==> src/rtl/rv32i_types_pkg.sv <==
// -----------------------------------------------------------------------------
// rv32i_types_pkg
// Shared types and constants for the RV32I pipelined core.
//   XLEN          : architectural register / address width
//   NOP_INSTR     : canonical no-op (addi x0, x0, 0), shown to decode when idle
//   fetch_entry_t : one buffered fetch result {instruction word, its address}
// -----------------------------------------------------------------------------
package rv32i_types_pkg;

    localparam int XLEN = 32;

    localparam logic [XLEN-1:0] NOP_INSTR = 32'h0000_0013;

    typedef struct packed {
        logic [XLEN-1:0] instr;
        logic [XLEN-1:0] pc;
    } fetch_entry_t;

endpackage : rv32i_types_pkg

==> src/rtl/fetch_fifo.sv <==
// -----------------------------------------------------------------------------
// fetch_fifo
// Synchronous FIFO of fetch_entry_t with single-cycle flush. It sits between
// instruction memory and decode. The head entry is read combinationally.
// Ports:
//   clk, async_rst : clock (rising edge), asynchronous active-high reset
//   push_i         : write push_data_i (ignored when full and not popping)
//   push_data_i    : entry to write
//   pop_i          : remove the head entry (ignored when empty)
//   flush_i        : discard every entry; overrides push and pop
//   full_o/empty_o : occupancy flags
//   count_o        : number of stored entries
//   head_o         : oldest entry (undefined contents when empty)
// DEPTH must be a power of two and at least 2 so the pointers wrap naturally.
// -----------------------------------------------------------------------------
module fetch_fifo
    import rv32i_types_pkg::*;
#(
    parameter  int DEPTH = 2,
    localparam int PTR_W = $clog2(DEPTH),
    localparam int CNT_W = $clog2(DEPTH + 1)
) (
    input  logic             clk,
    input  logic             async_rst,
    input  logic             push_i,
    input  fetch_entry_t     push_data_i,
    input  logic             pop_i,
    input  logic             flush_i,
    output logic             full_o,
    output logic             empty_o,
    output logic [CNT_W-1:0] count_o,
    output fetch_entry_t     head_o
);

    fetch_entry_t     mem_q [DEPTH];
    logic [PTR_W-1:0] wr_ptr_q;
    logic [PTR_W-1:0] rd_ptr_q;
    logic [CNT_W-1:0] count_q;
    logic             do_push;
    logic             do_pop;

    assign empty_o = (count_q == '0);
    assign full_o  = (count_q == CNT_W'(DEPTH));
    assign count_o = count_q;
    assign head_o  = mem_q[rd_ptr_q];

    // Writing while full is legal only when the head leaves in the same cycle.
    assign do_pop  = pop_i && !empty_o && !flush_i;
    assign do_push = push_i && !flush_i && (!full_o || pop_i);

    // NOTE: state registers use non-blocking assignments so every flop samples
    // pre-edge values regardless of process evaluation order.
    always_ff @(posedge clk or posedge async_rst) begin
        if (async_rst) begin
            wr_ptr_q <= '0;
            rd_ptr_q <= '0;
            count_q  <= '0;
        end else if (flush_i) begin
            wr_ptr_q <= '0;
            rd_ptr_q <= '0;
            count_q  <= '0;
        end else begin
            if (do_push) begin
                wr_ptr_q <= wr_ptr_q + PTR_W'(1);
            end
            if (do_pop) begin
                rd_ptr_q <= rd_ptr_q + PTR_W'(1);
            end
            count_q <= count_q + CNT_W'(do_push) - CNT_W'(do_pop);
        end
    end

    // NOTE: the storage array is deliberately not reset; count_q alone decides
    // which slots are meaningful, and leaving the RAM unreset keeps it mappable
    // to plain flops or RAM without a reset tree.
    always_ff @(posedge clk) begin
        if (do_push) begin
            mem_q[wr_ptr_q] <= push_data_i;
        end
    end

endmodule : fetch_fifo

==> src/rtl/fetch_stage.sv <==
// -----------------------------------------------------------------------------
// fetch_stage
// Instruction-fetch stage of the RV32I pipeline. Owns the architectural fetch
// PC, issues word requests to instruction memory, buffers in-order responses
// in a small FIFO and hands them to decode with a valid/ready handshake.
// Redirects from execute flush the buffer and discard stale responses.
// Ports:
//   clk, async_rst   : clock (rising edge), asynchronous active-high reset
//   imem_req_valid   : request valid (credit limited, withdrawn on redirect)
//   imem_req_ready   : memory accepts the request
//   imem_req_addr    : word-aligned fetch address
//   imem_rsp_valid   : in-order response, cannot be back-pressured
//   imem_rsp_data    : fetched instruction word
//   redirect_valid   : flush and restart fetch at redirect_addr
//   redirect_addr    : new PC, bits [1:0] forced to zero
//   decode_ready     : decode accepts the presented instruction
//   instr_valid_F    : instruction_F / PC_F valid
//   instruction_F    : FIFO head, NOP_INSTR when empty
//   PC_F             : address of instruction_F, 0 when empty
//   PC_plus4_F       : PC_F + 4 (wraps)
// DATA_WIDTH must equal rv32i_types_pkg::XLEN because fetch_entry_t is fixed.
// -----------------------------------------------------------------------------
module fetch_stage
    import rv32i_types_pkg::fetch_entry_t;
#(
    parameter int                    DATA_WIDTH = 32,
    parameter logic [DATA_WIDTH-1:0] RESET_PC   = 32'h0000_0000,
    parameter int                    FIFO_DEPTH = 2,
    parameter logic [DATA_WIDTH-1:0] NOP_INSTR  = rv32i_types_pkg::NOP_INSTR
) (
    input  logic                  clk,
    input  logic                  async_rst,
    output logic                  imem_req_valid,
    input  logic                  imem_req_ready,
    output logic [DATA_WIDTH-1:0] imem_req_addr,
    input  logic                  imem_rsp_valid,
    input  logic [DATA_WIDTH-1:0] imem_rsp_data,
    input  logic                  redirect_valid,
    input  logic [DATA_WIDTH-1:0] redirect_addr,
    input  logic                  decode_ready,
    output logic                  instr_valid_F,
    output logic [DATA_WIDTH-1:0] instruction_F,
    output logic [DATA_WIDTH-1:0] PC_F,
    output logic [DATA_WIDTH-1:0] PC_plus4_F
);

    localparam int                    CNT_W      = $clog2(FIFO_DEPTH + 1);
    localparam logic [CNT_W:0]        DEPTH_C    = (CNT_W + 1)'(FIFO_DEPTH);
    localparam logic [DATA_WIDTH-1:0] WORD_BYTES = DATA_WIDTH'(4);
    localparam logic [DATA_WIDTH-1:0] ALIGN_MASK = ~DATA_WIDTH'(3);

    logic [DATA_WIDTH-1:0] fetch_pc_q, fetch_pc_d;
    logic [DATA_WIDTH-1:0] resp_pc_q,  resp_pc_d;
    logic [CNT_W-1:0]      inflight_q, inflight_d;
    logic [CNT_W-1:0]      drop_cnt_q, drop_cnt_d;

    logic [DATA_WIDTH-1:0] redirect_pc;
    logic [CNT_W:0]        credits_used;
    logic                  req_fire;
    logic                  rsp_drop;
    logic                  fifo_push;
    logic                  fifo_pop;
    logic                  fifo_full;
    logic                  fifo_empty;
    logic [CNT_W-1:0]      fifo_count;
    fetch_entry_t          fifo_head;
    fetch_entry_t          push_entry;

    assign redirect_pc = redirect_addr & ALIGN_MASK;

    // Credits cover both outstanding requests and buffered entries, so every
    // response that is not dropped is guaranteed a free FIFO slot.
    assign credits_used   = {1'b0, inflight_q} + {1'b0, fifo_count};
    assign imem_req_valid = !async_rst && !redirect_valid && (credits_used < DEPTH_C);
    assign imem_req_addr  = fetch_pc_q;
    assign req_fire       = imem_req_valid && imem_req_ready;

    // A response landing in the redirect cycle is stale by definition.
    assign rsp_drop   = redirect_valid || (drop_cnt_q != '0);
    assign fifo_push  = imem_rsp_valid && !rsp_drop;
    assign fifo_pop   = !fifo_empty && decode_ready && !redirect_valid;
    assign push_entry = '{instr: imem_rsp_data, pc: resp_pc_q};

    always_comb begin
        // NOTE: each target is given its hold value first, so no branch can
        // leave it unassigned and infer a latch.
        fetch_pc_d = fetch_pc_q;
        resp_pc_d  = resp_pc_q;
        drop_cnt_d = drop_cnt_q;
        inflight_d = inflight_q + CNT_W'(req_fire) - CNT_W'(imem_rsp_valid);

        if (redirect_valid) begin
            fetch_pc_d = redirect_pc;
            resp_pc_d  = redirect_pc;
            // Everything still outstanding after this cycle belongs to the old path.
            drop_cnt_d = inflight_q - CNT_W'(imem_rsp_valid);
        end else begin
            if (req_fire) begin
                fetch_pc_d = fetch_pc_q + WORD_BYTES;
            end
            if (fifo_push) begin
                resp_pc_d = resp_pc_q + WORD_BYTES;
            end
            if (imem_rsp_valid && (drop_cnt_q != '0)) begin
                drop_cnt_d = drop_cnt_q - CNT_W'(1);
            end
        end
    end

    always_ff @(posedge clk or posedge async_rst) begin
        if (async_rst) begin
            fetch_pc_q <= RESET_PC;
            resp_pc_q  <= RESET_PC;
            inflight_q <= '0;
            drop_cnt_q <= '0;
        end else begin
            fetch_pc_q <= fetch_pc_d;
            resp_pc_q  <= resp_pc_d;
            inflight_q <= inflight_d;
            drop_cnt_q <= drop_cnt_d;
        end
    end

    fetch_fifo #(
        .DEPTH (FIFO_DEPTH)
    ) u_fifo (
        .clk         (clk),
        .async_rst   (async_rst),
        .push_i      (fifo_push),
        .push_data_i (push_entry),
        .pop_i       (fifo_pop),
        .flush_i     (redirect_valid),
        .full_o      (fifo_full),
        .empty_o     (fifo_empty),
        .count_o     (fifo_count),
        .head_o      (fifo_head)
    );

    assign instr_valid_F = !fifo_empty;
    assign instruction_F = fifo_empty ? NOP_INSTR : fifo_head.instr;
    assign PC_F          = fifo_empty ? '0 : fifo_head.pc;
    assign PC_plus4_F    = PC_F + WORD_BYTES;

    // Structural invariants of the credit scheme.
    a_drop_le_inflight : assert property (@(posedge clk) disable iff (async_rst)
        drop_cnt_q <= inflight_q);

    a_fifo_no_overflow : assert property (@(posedge clk) disable iff (async_rst)
        !(fifo_push && fifo_full && !fifo_pop));

    a_inflight_no_overflow : assert property (@(posedge clk) disable iff (async_rst)
        !(req_fire && !imem_rsp_valid && (inflight_q == CNT_W'(FIFO_DEPTH))));

    a_no_unexpected_rsp : assert property (@(posedge clk) disable iff (async_rst)
        !(imem_rsp_valid && (inflight_q == '0)));

endmodule : fetch_stage

==> config.mk <==
export PLATFORM = ihp-sg13g2
export DESIGN_NAME = fetch_stage
export DESIGN_NICKNAME = d
export VERILOG_FILES = /design/src/rtl/rv32i_types_pkg.sv /design/src/rtl/fetch_fifo.sv /design/src/rtl/fetch_stage.sv
export SDC_FILE = /design/constraint.sdc
export NUM_CORES = 1
export LEC_CHECK = 0
export ABC_CLOCK_PERIOD_IN_PS = 4300
export BUFFER_PORTS_ARGS = -buffer_cell sg13g2_buf_2
export CAP_MARGIN = 20
export CORE_UTILIZATION = 61
export CTS_BUF_LIST = sg13g2_buf_16
export CTS_CLUSTER_DIAMETER = 80
export CTS_CLUSTER_SIZE = 6
export DETAILED_ROUTE_END_ITERATION = 6
export GPL_TIMING_DRIVEN = 0
export PLACE_DENSITY_LB_ADDON = 0.1
export REMOVE_ABC_BUFFERS = 1
export SETUP_SLACK_MARGIN = 0.3
export SLEW_MARGIN = 0
export SYNTH_ARGS = -nofsm -noshare
export SYNTH_HDL_FRONTEND = slang
export SYNTH_HIERARCHICAL = 1
export SYNTH_SLANG_ARGS = --single-unit
export TNS_END_PERCENT = 50
==> constraint.sdc <==
create_clock -name clk -period 4.3 [get_ports clk]
set_input_delay 0.215 -clock clk [delete_from_list [all_inputs] [get_ports clk]]
set_output_delay 0.215 -clock clk [all_outputs]
set_load 0.02 [all_outputs]
==> results.txt, run 1 <==
* # DRC: 0
- The max-slew violation count came to 0.
* Count of warnings emitted by yosys: 4
- Clock tree root buffer cell: sg13g2_buf_16
* Fraction of synthesized cell area taken by the top area cell type: 0.503
- TritonCTS built the clock tree.
* Violated checks: max-fanout violations
- Rows: 46
* Synthesized-area fraction occupied by and/or/nand/nor cells: 0.164
* Via count: around 8000
* Tightest slew margin relative to the limit: 0.807
- Fillers: 1199
* Starting DRC count in detailed routing: around 420
* Distinct cell type count of the synthesized netlist: 34
- In the detailed route, the total length drawn on Metal4 is about 1.3 mm.
* Relative area change from synthesis to final layout: 25.2%
- A synthesized cell averages between 15 and 20 sq um.
* Startpoint type of the worst setup path: register
* Buffers inserted during post-CTS setup optimization: 0
* CP dominant cell by count: sg13g2_buf_1
- Of the total power, the share spent switching nets is 0.203.
* Combined area of all synthesized cells: between 15000 and 20000 sq um
- # placed instances: 1314
* Tap cell count: 0
* Max Clk Rate: roughly 330 MHz
* Seq pwr share: 0.499
* Share of layout cells above drive strength 1: 0.184
- The share of the synthesized area in compound gates (AO/OA/AOI/OAI) is 0.0378.
- Antenna cell count: 0
- Final weighted congestion in routability-driven placement: 0.556
* Minimum period implied by the final worst setup slack: approximately 3 ns
* Worst reg2reg path endpoint: u_fifo/mem_q[0][17]
- Startpoint of the lowest-slack hold path: redirect_addr[31]
- The max-fanout violation count is 1.
- After synthesis, the largest family of logic cells by area is multiplexers.
- WHS Endpoint: resp_pc_q[31]
- The critical path contains buffers and inverters numbering 4 combined.
* Core outline area: roughly 31000 sq um
- Quantity of gates resized following cts: 0
- The number of global-route vias before repair is roughly 8400.
* RSZ-0062 raised after global routing: false
- Cell depth of the worst setup path: 10
* CP top delay family: simple AND/OR/NAND/NOR gates
- Die height: between 200 and 250 um
- Detailed placer's ending HPWL: between 30 and 40 mm
- The setup path with the least slack is of type reg -> out.
- The initial antenna violation count is 0.
- Total routed wire length on the Metal2 layer: about 20 mm
- The slowest stage of the critical path belongs to the cell sg13g2_nand4_1.
* Fraction of the yosys area taken by sequential cells: 0.503
- IO Pins: 200
* Post-synthesis share of cell area spent on xor and xnor gates: 0.0464
* Initial standard-cell utilization of the core: 0.622
- In the detailed route, the total length drawn on Metal3 is between 15 and 20 mm.
- Period utilization: 0.711
- Entering global routing, the biggest net connects 17 pins.
- Most common flop cell mapped by yosys: sg13g2_dfrbpq_1
- Routed Wire Length: 39.8 mm
- Average wire length per cell after detail routing: about 29 um
- In the layout the commonest cells are 210 x sg13g2_mux2_1, 196 x sg13g2_dfrbpq_1, 195 x sg13g2_buf_2, 128 x sg13g2_tiehi, 86 x sg13g2_buf_1.
- CTS Sinks: ~200
* Transition time at the pin with the least slew margin: between 0.4 and 0.5 ns
- Setup slack on the critical path of the routed design comes to around 1.2 ns.
* Post-CTS Hold Buffers: 0
- Internal: 5580 uW
* Worst reg2reg startpoint: u_fifo/count_o[1]
* Required time at the endpoint of the critical path: 4.09 ns
* Full die area: between 40000 and 50000 sq um
* Post-synthesis mux area share: 0.200
* Max-cap viol count: 0
- Setup violations remaining at the end of the flow were counted as 0.
- Type of the tightest min-delay check: in -> reg
* Setup slack, reg-to-reg: ~1.6 ns
* Count of final hold-check violations: 0
- Most common cell after layout, fill and taps aside: sg13g2_mux2_1
- # port buffers: slightly below 200
- The count of nets left with antenna violations once routing finished came out at 0.
* Critical Path, Cell by Cell: buf_1, buf_1, buf_1, mux2_1, nand2_1, nor3_1, nand4_1, or4_1, nand2_1, buf_2
* Power dissipated by switching net loads: 1420 uW
- On the worst path, the slowest cell contributes a delay of between 0.4 and 0.5 ns.
- Aggregate global-route resource usage: 0.116
- Once placement finished, the instance area stood at between 20000 and 25000 sq um.
* Count of cells along the worst hold path: 3
- Detailed-routing iteration count for the pre-antenna-repair pass: 5
- After the last flow step, the layout net total stands at between 1000 and 1500.
- The die is 212 um wide.
* CTS clk-pin slew, worst paths: around 0.02 ns
* Critical path peak fanout: 8
- For the final routed database, the setup TNS stands at 0 ns.
- Summing all flip-flop and latch instances after layout gives roughly 9600 sq um.
* Data arrival at the endpoint of the critical path: 2.84 ns
- Share of total power in the clock network: 0.328
- VDD sags by at most ~6.3 mV.
- For the worst-skew pair, the clock arrives at the later sink with an insertion delay of between 0.2 and 0.3 ns.
- Comb pwr share: 0.173
- After technology mapping, the gate count stands at 974.
* Number of standard cells in the layout, taps in and fillers out: approximately 1400
- The longest clock path from root to sink contains 3 buffers.
- Of all cell types, the one taking the most synthesized area is sg13g2_dfrbpq_1.
- Number of cell instances on the worst register-to-register path: 13
- The first global-routing pass estimated between 50 and 60 mm of wire.
- CTS built an H-tree with a depth of 5.
* Synth area leaders: sg13g2_dfrbpq_1 50%, sg13g2_mux2_1 20%, sg13g2_nor2b_1 2.9%
- Synth Register Bits: 196
- Counting the buffers created by CTS gives between 40 and 50.
- Pre-CTS setup slack: between 1.5 and 2 ns
- The worst setup path is captured at a primary output.
- Summed over all cells, the static leakage comes to roughly 0.62 uW.
- Global-route congestion overflow total: 0
- With fillers left out, the area of the finished cells amounts to roughly 24000 sq um.
* Power density over the cells: 293 nW/um^2
* Area of combinational cells with multiple inputs: roughly 8500 sq um
- The flow ran to the end, but the final reports show violations.
* Post-route clock skew: 0.00715 ns
- Vias/cell: ~6
worst register-to-register path, stage delays in order, from the launching register on:
cell,delay (ns)
sg13g2_dfrbpq_1,0.18
sg13g2_buf_1,0.16
sg13g2_nor2_1,0.15
sg13g2_buf_1,0.16
sg13g2_buf_1,0.19
sg13g2_buf_1,0.17
sg13g2_inv_1,0.09
sg13g2_and3_1,0.19
sg13g2_nor2b_2,0.07
sg13g2_nor3_2,0.14
sg13g2_buf_1,0.27
sg13g2_buf_1,0.29
sg13g2_buf_1,0.30
sg13g2_mux2_1,0.23
metrics by stage:
| step | util | power, uW | hold slack, ns |
|---|---|---|---|
| detailed placement | 0.705 | 4690 | 0.308 |
| global route | 0.778 | 7230 | 0.0863 |
| floorplan | - | 4330 | 0.271 |
| finish | 0.778 | 7000 | 0.107 |
| CTS | 0.778 | 7010 | 0.0807 |
| global placement | 0.685 | 4660 | 0.299 |
final cells by class:
| type | count | area share |
|---|---|---|
| clock buffers | 49 | 0.0930 |
| tie cells | 134 | 0.0407 |
| repair buffers | 281 | 0.100 |
| clock inverters | 4 | 0.000911 |
| flip-flops and latches | 196 | 0.402 |
| multi-input cells | 675 | 0.357 |
| inverters | 28 | 0.00637 |
power groups by stage:
| stage | sequential, uW | combinational (uW) | clock (uW) |
|---|---|---|---|
| final | 3490 | 1210 | 2300 |
| after global routing | 3530 | 1310 | 2390 |
| after CTS | 3490 | 1210 | 2310 |
| after detailed placement | 3500 | 1190 | 0 |
| after global placement | 3480 | 1180 | 0 |
| after floorplan | 3440 | 889 | 0 |
metal layers:
layer | GRT usage | vias to the layer above | share of wire
Metal3 | 0.184 | 180 | 0.45
Metal1 | - | 4223 | -
Metal2 | 0.288 | 3758 | 0.52
Metal5 | 0 | - | 0
Metal4 | 0.00413 | 0 | 0.033
Yosys cell counts (14+ instances only):
master and count:
sg13g2_a21oi_1 16, sg13g2_buf_1 49, sg13g2_buf_8 14, sg13g2_dfrbpq_1 196, sg13g2_inv_1 28, sg13g2_mux2_1 210, sg13g2_nand2_1 49, sg13g2_nand3_1 48
sg13g2_nand4_1 43, sg13g2_nor2_1 41, sg13g2_nor2b_1 61, sg13g2_o21ai_1 41, sg13g2_xnor2_1 33, sg13g2_xor2_1 28
state kept, by name, indices dropped and copies added, names as in the netlist:
name	count
u_fifo/rd_ptr_q	1
imem_req_addr	30
u_fifo/mem_q	128
u_fifo/count_o	2
resp_pc_q	30
drop_cnt_q	2
inflight_q	2
u_fifo/wr_ptr_q	1
logic make-up after synthesis:
kind of cell	Yosys count
multiplexers	210
AND/OR/NAND/NOR	330
flip-flops	196
AO/OA/AOI/OAI	74
XOR/XNOR	61
other	2
buffers and inverters	101
worst max path at each step:
stage,start,to
finish,u_fifo/rd_ptr_q,PC_plus4_F[30]
detailed placement,redirect_valid,u_fifo/mem_q[1][47]
global route,u_fifo/rd_ptr_q,PC_plus4_F[30]
CTS,u_fifo/rd_ptr_q,PC_plus4_F[30]
floorplan,u_fifo/count_o[0],u_fifo/mem_q[0][0]
global placement,redirect_valid,u_fifo/mem_q[1][35]
Power figures use the tool's default switching activity.
==> run 2, diff against run 1 <==
--- a/config.mk
+++ b/config.mk
@@ -5,10 +5,10 @@
 export SDC_FILE = /design/constraint.sdc
 export NUM_CORES = 1
 export LEC_CHECK = 0
-export ABC_CLOCK_PERIOD_IN_PS = 4300
+export ABC_CLOCK_PERIOD_IN_PS = 3160
 export BUFFER_PORTS_ARGS = -buffer_cell sg13g2_buf_2
 export CAP_MARGIN = 20
-export CORE_UTILIZATION = 61
+export CORE_UTILIZATION = 57
 export CTS_BUF_LIST = sg13g2_buf_16
 export CTS_CLUSTER_DIAMETER = 80
 export CTS_CLUSTER_SIZE = 6
==> constraint.sdc (replaced) <==
create_clock -name clk -period 3.16 [get_ports clk]
set_input_delay 0.158 -clock clk [delete_from_list [all_inputs] [get_ports clk]]
set_output_delay 0.158 -clock clk [all_outputs]
set_load 0.02 [all_outputs]
==> results.txt, run 2 (same netlist as run 1, synthesis figures left out) <==
* IO Pins: 200
- For this design, the sink count on the clock tree is just under 200.
- Crit path capture type: register
* Floorplan die width: about 220 um
* Net total in the final layout: 1444
- Rows: 48
- TritonCTS built the clock tree.
- The worst register-to-register path ends at u_fifo/mem_q[1][35].
- Leaving out fill and tap cells, the most frequent cell in the layout is sg13g2_mux2_1.
- Number of flip-flops in the largest register: approximately 130
- Of the total power, the share spent switching nets is 0.200.
* Global-route congestion overflow total: 0
- Detailed-routing iteration count for the pre-antenna-repair pass: 6
- The total area inside the core boundary comes to around 33000 sq um.
- The die covers around 48000 sq um.
* Maximum vdd ir drop: about 4 mV
- The run finished, with violations left.
- The worst hold path terminates at resp_pc_q[31].
- Minimum period implied by the final worst setup slack: around 2.6 ns
* Type of the worst setup path: reg -> reg
- Setup violations remaining at the end of the flow were counted as 0.
- Static Leak: between 0.7 and 0.8 uW
* Vias/cell: between 5 and 6
- In the final layout, the share of cells above drive strength 1 is 0.188.
- Startpoint type of the worst setup path: register
- Of the total power, combinational logic draws 0.172.
- Type of the tightest min-delay check: in -> reg
- Setup slack, reg-to-reg: 0.53 ns
* Count of final hold-check violations: 0
* Seq pwr share: 0.499
- Data arrival at the endpoint of the critical path: roughly 2.8 ns
* Pre-CTS setup slack: roughly 0.44 ns
- The max-slew violation count is 0.
* Max-fanout violation count: 1
* Aggregate global-route resource usage: 0.106
- Final critical-path setup slack: approximately 0.53 ns
- Pwr Total: approximately 9500 uW
- Max-cap viol count: 0
* Post-detailed-route count of antenna-violating nets: 0
- The number of clock buffers added by TritonCTS is 49.
- Clock-pin slew was measured on the worst setup and hold paths at roughly 0.02 ns.
* Die height: 218 um
* Number of cell instances on the worst register-to-register path: 13
* Tightest slew margin relative to the limit: 0.804
* Routed Wire Length: approximately 38 mm
- The checks that failed: max-fanout violations.
- Power density over the cells: a little under 400 nW/um^2
- On the final layout, the worst clock skew is approximately 0.0030 ns.
- The clock reaches the later pin of the worst-skew pair after about 0.28 ns.
- For the pin with the worst max-slew slack, the measured transition is 0.491 ns.
* Register with the most flip-flops: u_fifo/mem_q
- Critical path peak fanout: 8
- Tap cell count: 0
- Dividing the final minimum period by the clock period gives 0.834.
- In this run, the number of DRC markers left after iteration 0 of detailed routing was between 200 and 300.
- Fillers: 1504
- Maximum number of pins on one net before global-route repair: 17
* Max Clk Rate: 380 MHz
- Via count of the first global-routing pass: ~8600
- Startpoint of the lowest-slack hold path: redirect_addr[31]
- The internal power of the cells totals ~7600 uW.
- The worst register-to-register path begins at u_fifo/count_o[1].
- After detailed routing, the average wire length per cell comes to between 20 and 30 um.
- The worst hold path passes through 3 cells.
* Initial standard-cell utilization of the core: 0.577
- Detailed placer's ending HPWL: between 20 and 30 mm
- Setup repair after global routing could not meet its margin everywhere.
* H-tree Lvls: 5
- Power dissipated by switching net loads: ~1900 uW
- Buffers placed on the I/O ports in this run total between 150 and 200.
* Relative area change from synthesis to final layout: 25.7%
- STA puts the critical path data required time at 3.32 ns.
- Antenna cell count: 0
- The first global-routing pass estimated roughly 59 mm of wire.
* Post-CTS Hold Buffers: 0
* Maximum clock insertion buffer count: 3
- Final weighted congestion in routability-driven placement: 0.552
* # DRC: 0
* Share of total power in the clock network: 0.329
- The cell sitting at the root of the clock tree is a sg13g2_buf_16.
* Antenna violations before repair: 0
* Most frequent cells in the layout: 210 x sg13g2_mux2_1, 197 x sg13g2_buf_2, 196 x sg13g2_dfrbpq_1, 128 x sg13g2_tiehi, 91 x sg13g2_buf_1
* Final core area utilization: 0.725
- After routing, the total negative slack on setup checks comes to 0 ns.
* Via count: between 8000 and 9000
==> run 2: cell types whose count changed in the layout (fill, tap and decap cells not counted), sizes merged <==
cell,change
buf,+9
==> run 2: what timing repair did <==
item,in CTS,in global routing
pin swaps,1,3
gates resized for setup,1,2
setup buffers,0,6
endpoints found under the hold margin,0,0
endpoints found under the setup margin,7,22
==> run 2: worst max-delay path, cell delays in order (launching register included) <==
cell	delay, ns
sg13g2_dfrbpq_1	0.17
sg13g2_buf_1	0.15
sg13g2_nor2_1	0.14
sg13g2_buf_1	0.15
sg13g2_buf_1	0.18
sg13g2_buf_1	0.18
sg13g2_inv_1	0.09
sg13g2_and3_1	0.18
sg13g2_nor2b_2	0.07
sg13g2_nor3_2	0.15
sg13g2_buf_1	0.22
sg13g2_buf_1	0.28
sg13g2_buf_1	0.30
sg13g2_mux2_1	0.23
==> run 2: worst max-delay path by stage <==
| stage | startpoint | end | slack, ns | cells after the start |
|---|---|---|---|---|
| finish | u_fifo/count_o[1] | u_fifo/mem_q[1][35] | 0.53 | 13 |
| global placement | redirect_valid | u_fifo/mem_q[0][62] | -1.56 | 6 |
| detailed placement | redirect_valid | u_fifo/mem_q[0][21] | 0.44 | 12 |
| global route | u_fifo/count_o[1] | u_fifo/mem_q[1][35] | 0.28 | 13 |
| floorplan | u_fifo/count_o[0] | u_fifo/mem_q[0][0] | -0.30 | 6 |
| CTS | u_fifo/rd_ptr_q | PC_plus4_F[26] | 0.29 | 9 |
==> run 2: per-layer routing <==
metal | vias up | track usage | routed length, um
Metal5 | - | 0 | 45
Metal4 | 12 | 0.00585 | 1000
Metal3 | 153 | 0.182 | 18200
Metal2 | 3711 | 0.244 | 19200
Metal1 | 4233 | - | -
==> run 2: layout make-up <==
class                   instances  area (sq um)  area share
tie cells                     134           973      0.0405
flip-flops and latches        196          9600       0.400
inverters                      28           152     0.00635
clock buffers                  49          2220      0.0926
clock inverters                 4          21.8    0.000907
repair buffers                290          2480       0.103
multi-input cells             675          8550       0.356
==> run 2: stage by stage <==
step	cells	hold slack, ns	area (sq um)
2_1_floorplan	1033	0.214	19300
3_3_place_gp	1228	0.300	21000
3_5_place_dp	1317	0.308	21700
4_1_cts	1370	0.0307	23900
5_1_grt	1376	0.0394	24000
6_report	1376	0.0561	24000
==> run 2: power groups by stage <==
stage / clock network, uW / logic, uW / registers, uW
after floorplan: 0 / 1210 / 4680
after global placement: 0 / 1620 / 4730
after detailed placement: 0 / 1620 / 4760
after CTS: 3140 / 1630 / 4740
after global routing: 3250 / 1780 / 4800
final: 3120 / 1630 / 4740
==> run 3, diff against run 2 <==
--- a/config.mk
+++ b/config.mk
@@ -5,7 +5,7 @@
 export SDC_FILE = /design/constraint.sdc
 export NUM_CORES = 1
 export LEC_CHECK = 0
-export ABC_CLOCK_PERIOD_IN_PS = 3160
+export ABC_CLOCK_PERIOD_IN_PS = 2600
 export BUFFER_PORTS_ARGS = -buffer_cell sg13g2_buf_2
 export CAP_MARGIN = 20
 export CORE_UTILIZATION = 57
==> constraint.sdc (replaced) <==
create_clock -name clk -period 2.6 [get_ports clk]
set_input_delay 0.13 -clock clk [delete_from_list [all_inputs] [get_ports clk]]
set_output_delay 0.13 -clock clk [all_outputs]
set_load 0.02 [all_outputs]
==> results.txt, run 3 (same netlist as run 1, synthesis figures left out) <==
* Cell with the biggest individual delay on the critical path: sg13g2_buf_1
* Initial standard-cell utilization of the core: 0.577
- Required time at the endpoint of the critical path: roughly 2.5 ns
- On the final layout, the worst clock skew is 0.00310 ns.
* Critical Path, Cell by Cell: buf_2, nor2_2, buf_1, buf_1, nand2b_1, nor3_1, nand4_1, buf_4, or4_1, nand2_1, buf_2
- For the worst setup path, the data arrival time is between 2 and 2.5 ns.
* Detailed placer's ending HPWL: approximately 30 mm
* Relative area change from synthesis to final layout: 26.9%
- Via count of the first global-routing pass: 8688
- After clock tree synthesis, the clock-pin slew on the worst setup and hold paths is 0.02 ns.
- Measured against its own limit, the worst slew margin works out to 0.812.
- Power density over the cells: roughly 480 nW/um^2
- Dividing the detail-routed wire length by the instance count gives 28.2 um.
- 0 antenna diodes ended up in the layout.
* Transition time at the pin with the least slew margin: 0.472 ns
- Worst reg2reg path endpoint: u_fifo/mem_q[0][52]
- Post-CTS Hold Buffers: 0
- The detailed router put a total of around 20 mm of wire on Metal2.
- Setup_tns: 0 ns
- In this run, the number of DRC markers left after iteration 0 of detailed routing was 278.
- Worst reg2reg startpoint: u_fifo/count_o[1]
* Clock tree root buffer cell: sg13g2_buf_16
- Slowest Stage Delay on Critical Path: 0.19 ns
- Period utilization: 0.827
- For this run, design rule violations remaining after detail routing come to 0.
* Most frequent cells in the layout: 212 x sg13g2_buf_2, 207 x sg13g2_mux2_1, 195 x sg13g2_dfrbpq_1, 128 x sg13g2_tiehi, 74 x sg13g2_buf_1
- Fillers: between 1000 and 1500
- The first global-routing pass estimated 59.7 mm of wire.
- Cell depth of the worst setup path: 11
- Die height: between 200 and 250 um
* RSZ-0062 raised after global routing: false
- Crit path capture type: primary output
- Share of layout cells above drive strength 1: 0.211
- In this run the tool buffered the top-level ports with 195 buffer cells.
* Critical path launch point: u_fifo/count_o[1]
- Post-route design area: around 24000 sq um
- Summed over all layers, the global routing overflow is 0.
* TritonCTS Buffers: 49
- Summed over all nets, wire length on Metal3 after detailed routing comes to approximately 18 mm.
- The net count of the finished layout is approximately 1500.
- Routed length on Metal4: between 1 and 1.5 mm
- In the routed layout, each cell is associated on average with a via count of between 5 and 6.
* Number of buffers and inverters on the critical path: 5
* Final critical-path setup slack: between 0.4 and 0.5 ns
- The cell family contributing the most delay on the critical path is simple AND/OR/NAND/NOR gates.
* Critical path peak fanout: 8
- Setup-failing EPs final: 0
* Post-detailed-route count of antenna-violating nets: 0
- No sink is reached through more buffers than the 3 on the longest clock path.
- Timing would allow up to approximately 470 MHz.
- Type of the tightest min-delay check: in -> reg
* Violated checks: max-fanout violations
- Summing internal, switching and leakage power gives 11600 uW.
- The clock reaches the later pin of the worst-skew pair after 0.28 ns.
- Setup slack, reg-to-reg: 0.52 ns
- The routed layout has between 8000 and 9000 vias.
- IO Pins: 200
- u_fifo/mem_q holds more flip-flops than any other register.
- Type of the worst setup path: reg -> out
- The flow ran to the end, but the final reports show violations.
- Routed Wire Length: 39.0 mm
* Final weighted congestion in routability-driven placement: 0.552
- TritonCTS clock tree: built
* Startpoint of the lowest-slack hold path: redirect_addr[30]
- The region available for standard cell placement spans ~33000 sq um.
- The library cell used most frequently in the layout, excluding fill and tap cells, is sg13g2_buf_2.
* Full die area: 47500 sq um
- Number of cell instances on the worst register-to-register path: 13
- The max-slew violation count was 0.
- Number of flip-flops in the largest register: 128
* H-tree Lvls: 5
- The initial antenna violation count is 0.
- VDD sags by at most ~6.7 mV.
- The flow inserted 0 tap cells.
* Aggregate global-route resource usage: 0.108
- Floorplan die width: around 220 um
- The placed instances occupy a cell area of between 20000 and 25000 sq um.
- Rows: 48
- Minimum period implied by the final worst setup slack: ~2.1 ns
* Static Leak: 0.734 uW
* Maximum number of pins on one net before global-route repair: 17
- Startpoint type of the worst setup path: register
- For this run, the detailed router's first-pass iteration total came to 5.
- Max-fanout violation count: 1
- The tree built by TritonCTS fans out to around 200 sinks.
- Timing analysis after detailed placement gives a worst setup slack of -0.0959 ns.
- The critical path ends at PC_plus4_F[30].
- Across the run, the number of max-cap violations was 0.
- The number of endpoints with negative hold slack in the final report was 0.
[run 3: worst register-to-register path, delay by kind of cell, from the launching register on]
| family | cells | stage delay (ns) |
|---|---|---|
| buffers and inverters | 8 | 1.11 |
| muxes | 1 | 0.23 |
| and+or+nand+nor | 4 | 0.45 |
| DFF | 1 | 0.18 |
[run 3: cell type report]
cell class              count  area [sq um]  area share
clock buffers              49          2220      0.0917
clock inverters             4          21.8    0.000899
flip-flops and latches    196          9600       0.396
multi-input cells         675          8590       0.354
tie cells                 134           973      0.0401
inverters                  28           152     0.00629
repair buffers            298          2670       0.110
[run 3: per-stage QoR]
stage	hold slack, ns	instances	util
after global routing	0.0114	1384	0.732
after global placement	0.300	1228	0.636
after CTS	0.00267	1382	0.728
final	0.0266	1384	0.732
after floorplan	0.186	1033	-
after detailed placement	0.308	1317	0.655
[run 3: worst min path at each step]
stage | cells past startpoint | slack (ns) | endpoint
floorplan | 1 | 0.19 | u_fifo/count_o[0]
global route | 3 | 0.01 | resp_pc_q[30]
global placement | 1 | 0.30 | inflight_q[1]
finish | 3 | 0.03 | resp_pc_q[30]
detailed placement | 1 | 0.31 | inflight_q[1]
CTS | 3 | 0.003 | resp_pc_q[30]
[run 3: layer usage]
layer	global-route usage	vias to the layer above	share of wire
Metal3	0.182	150	0.47
Metal2	0.252	3764	0.50
Metal5	0	-	0.00031
Metal1	-	4247	-
Metal4	0.00585	3	0.029
[run 3: what timing repair did]
item	4_1_cts	5_1_grt
pin swaps	7	4
gates resized for setup	25	25
setup endpoints to repair	130	112
setup buffers	12	2
[run 3: where the power goes]
part           switching [uW]  internal (uW)  total [uW]
clock network            1060           2730        3800
logic                     877           1130        2010
registers                 378           5380        5760
total                    2320           9250       11600
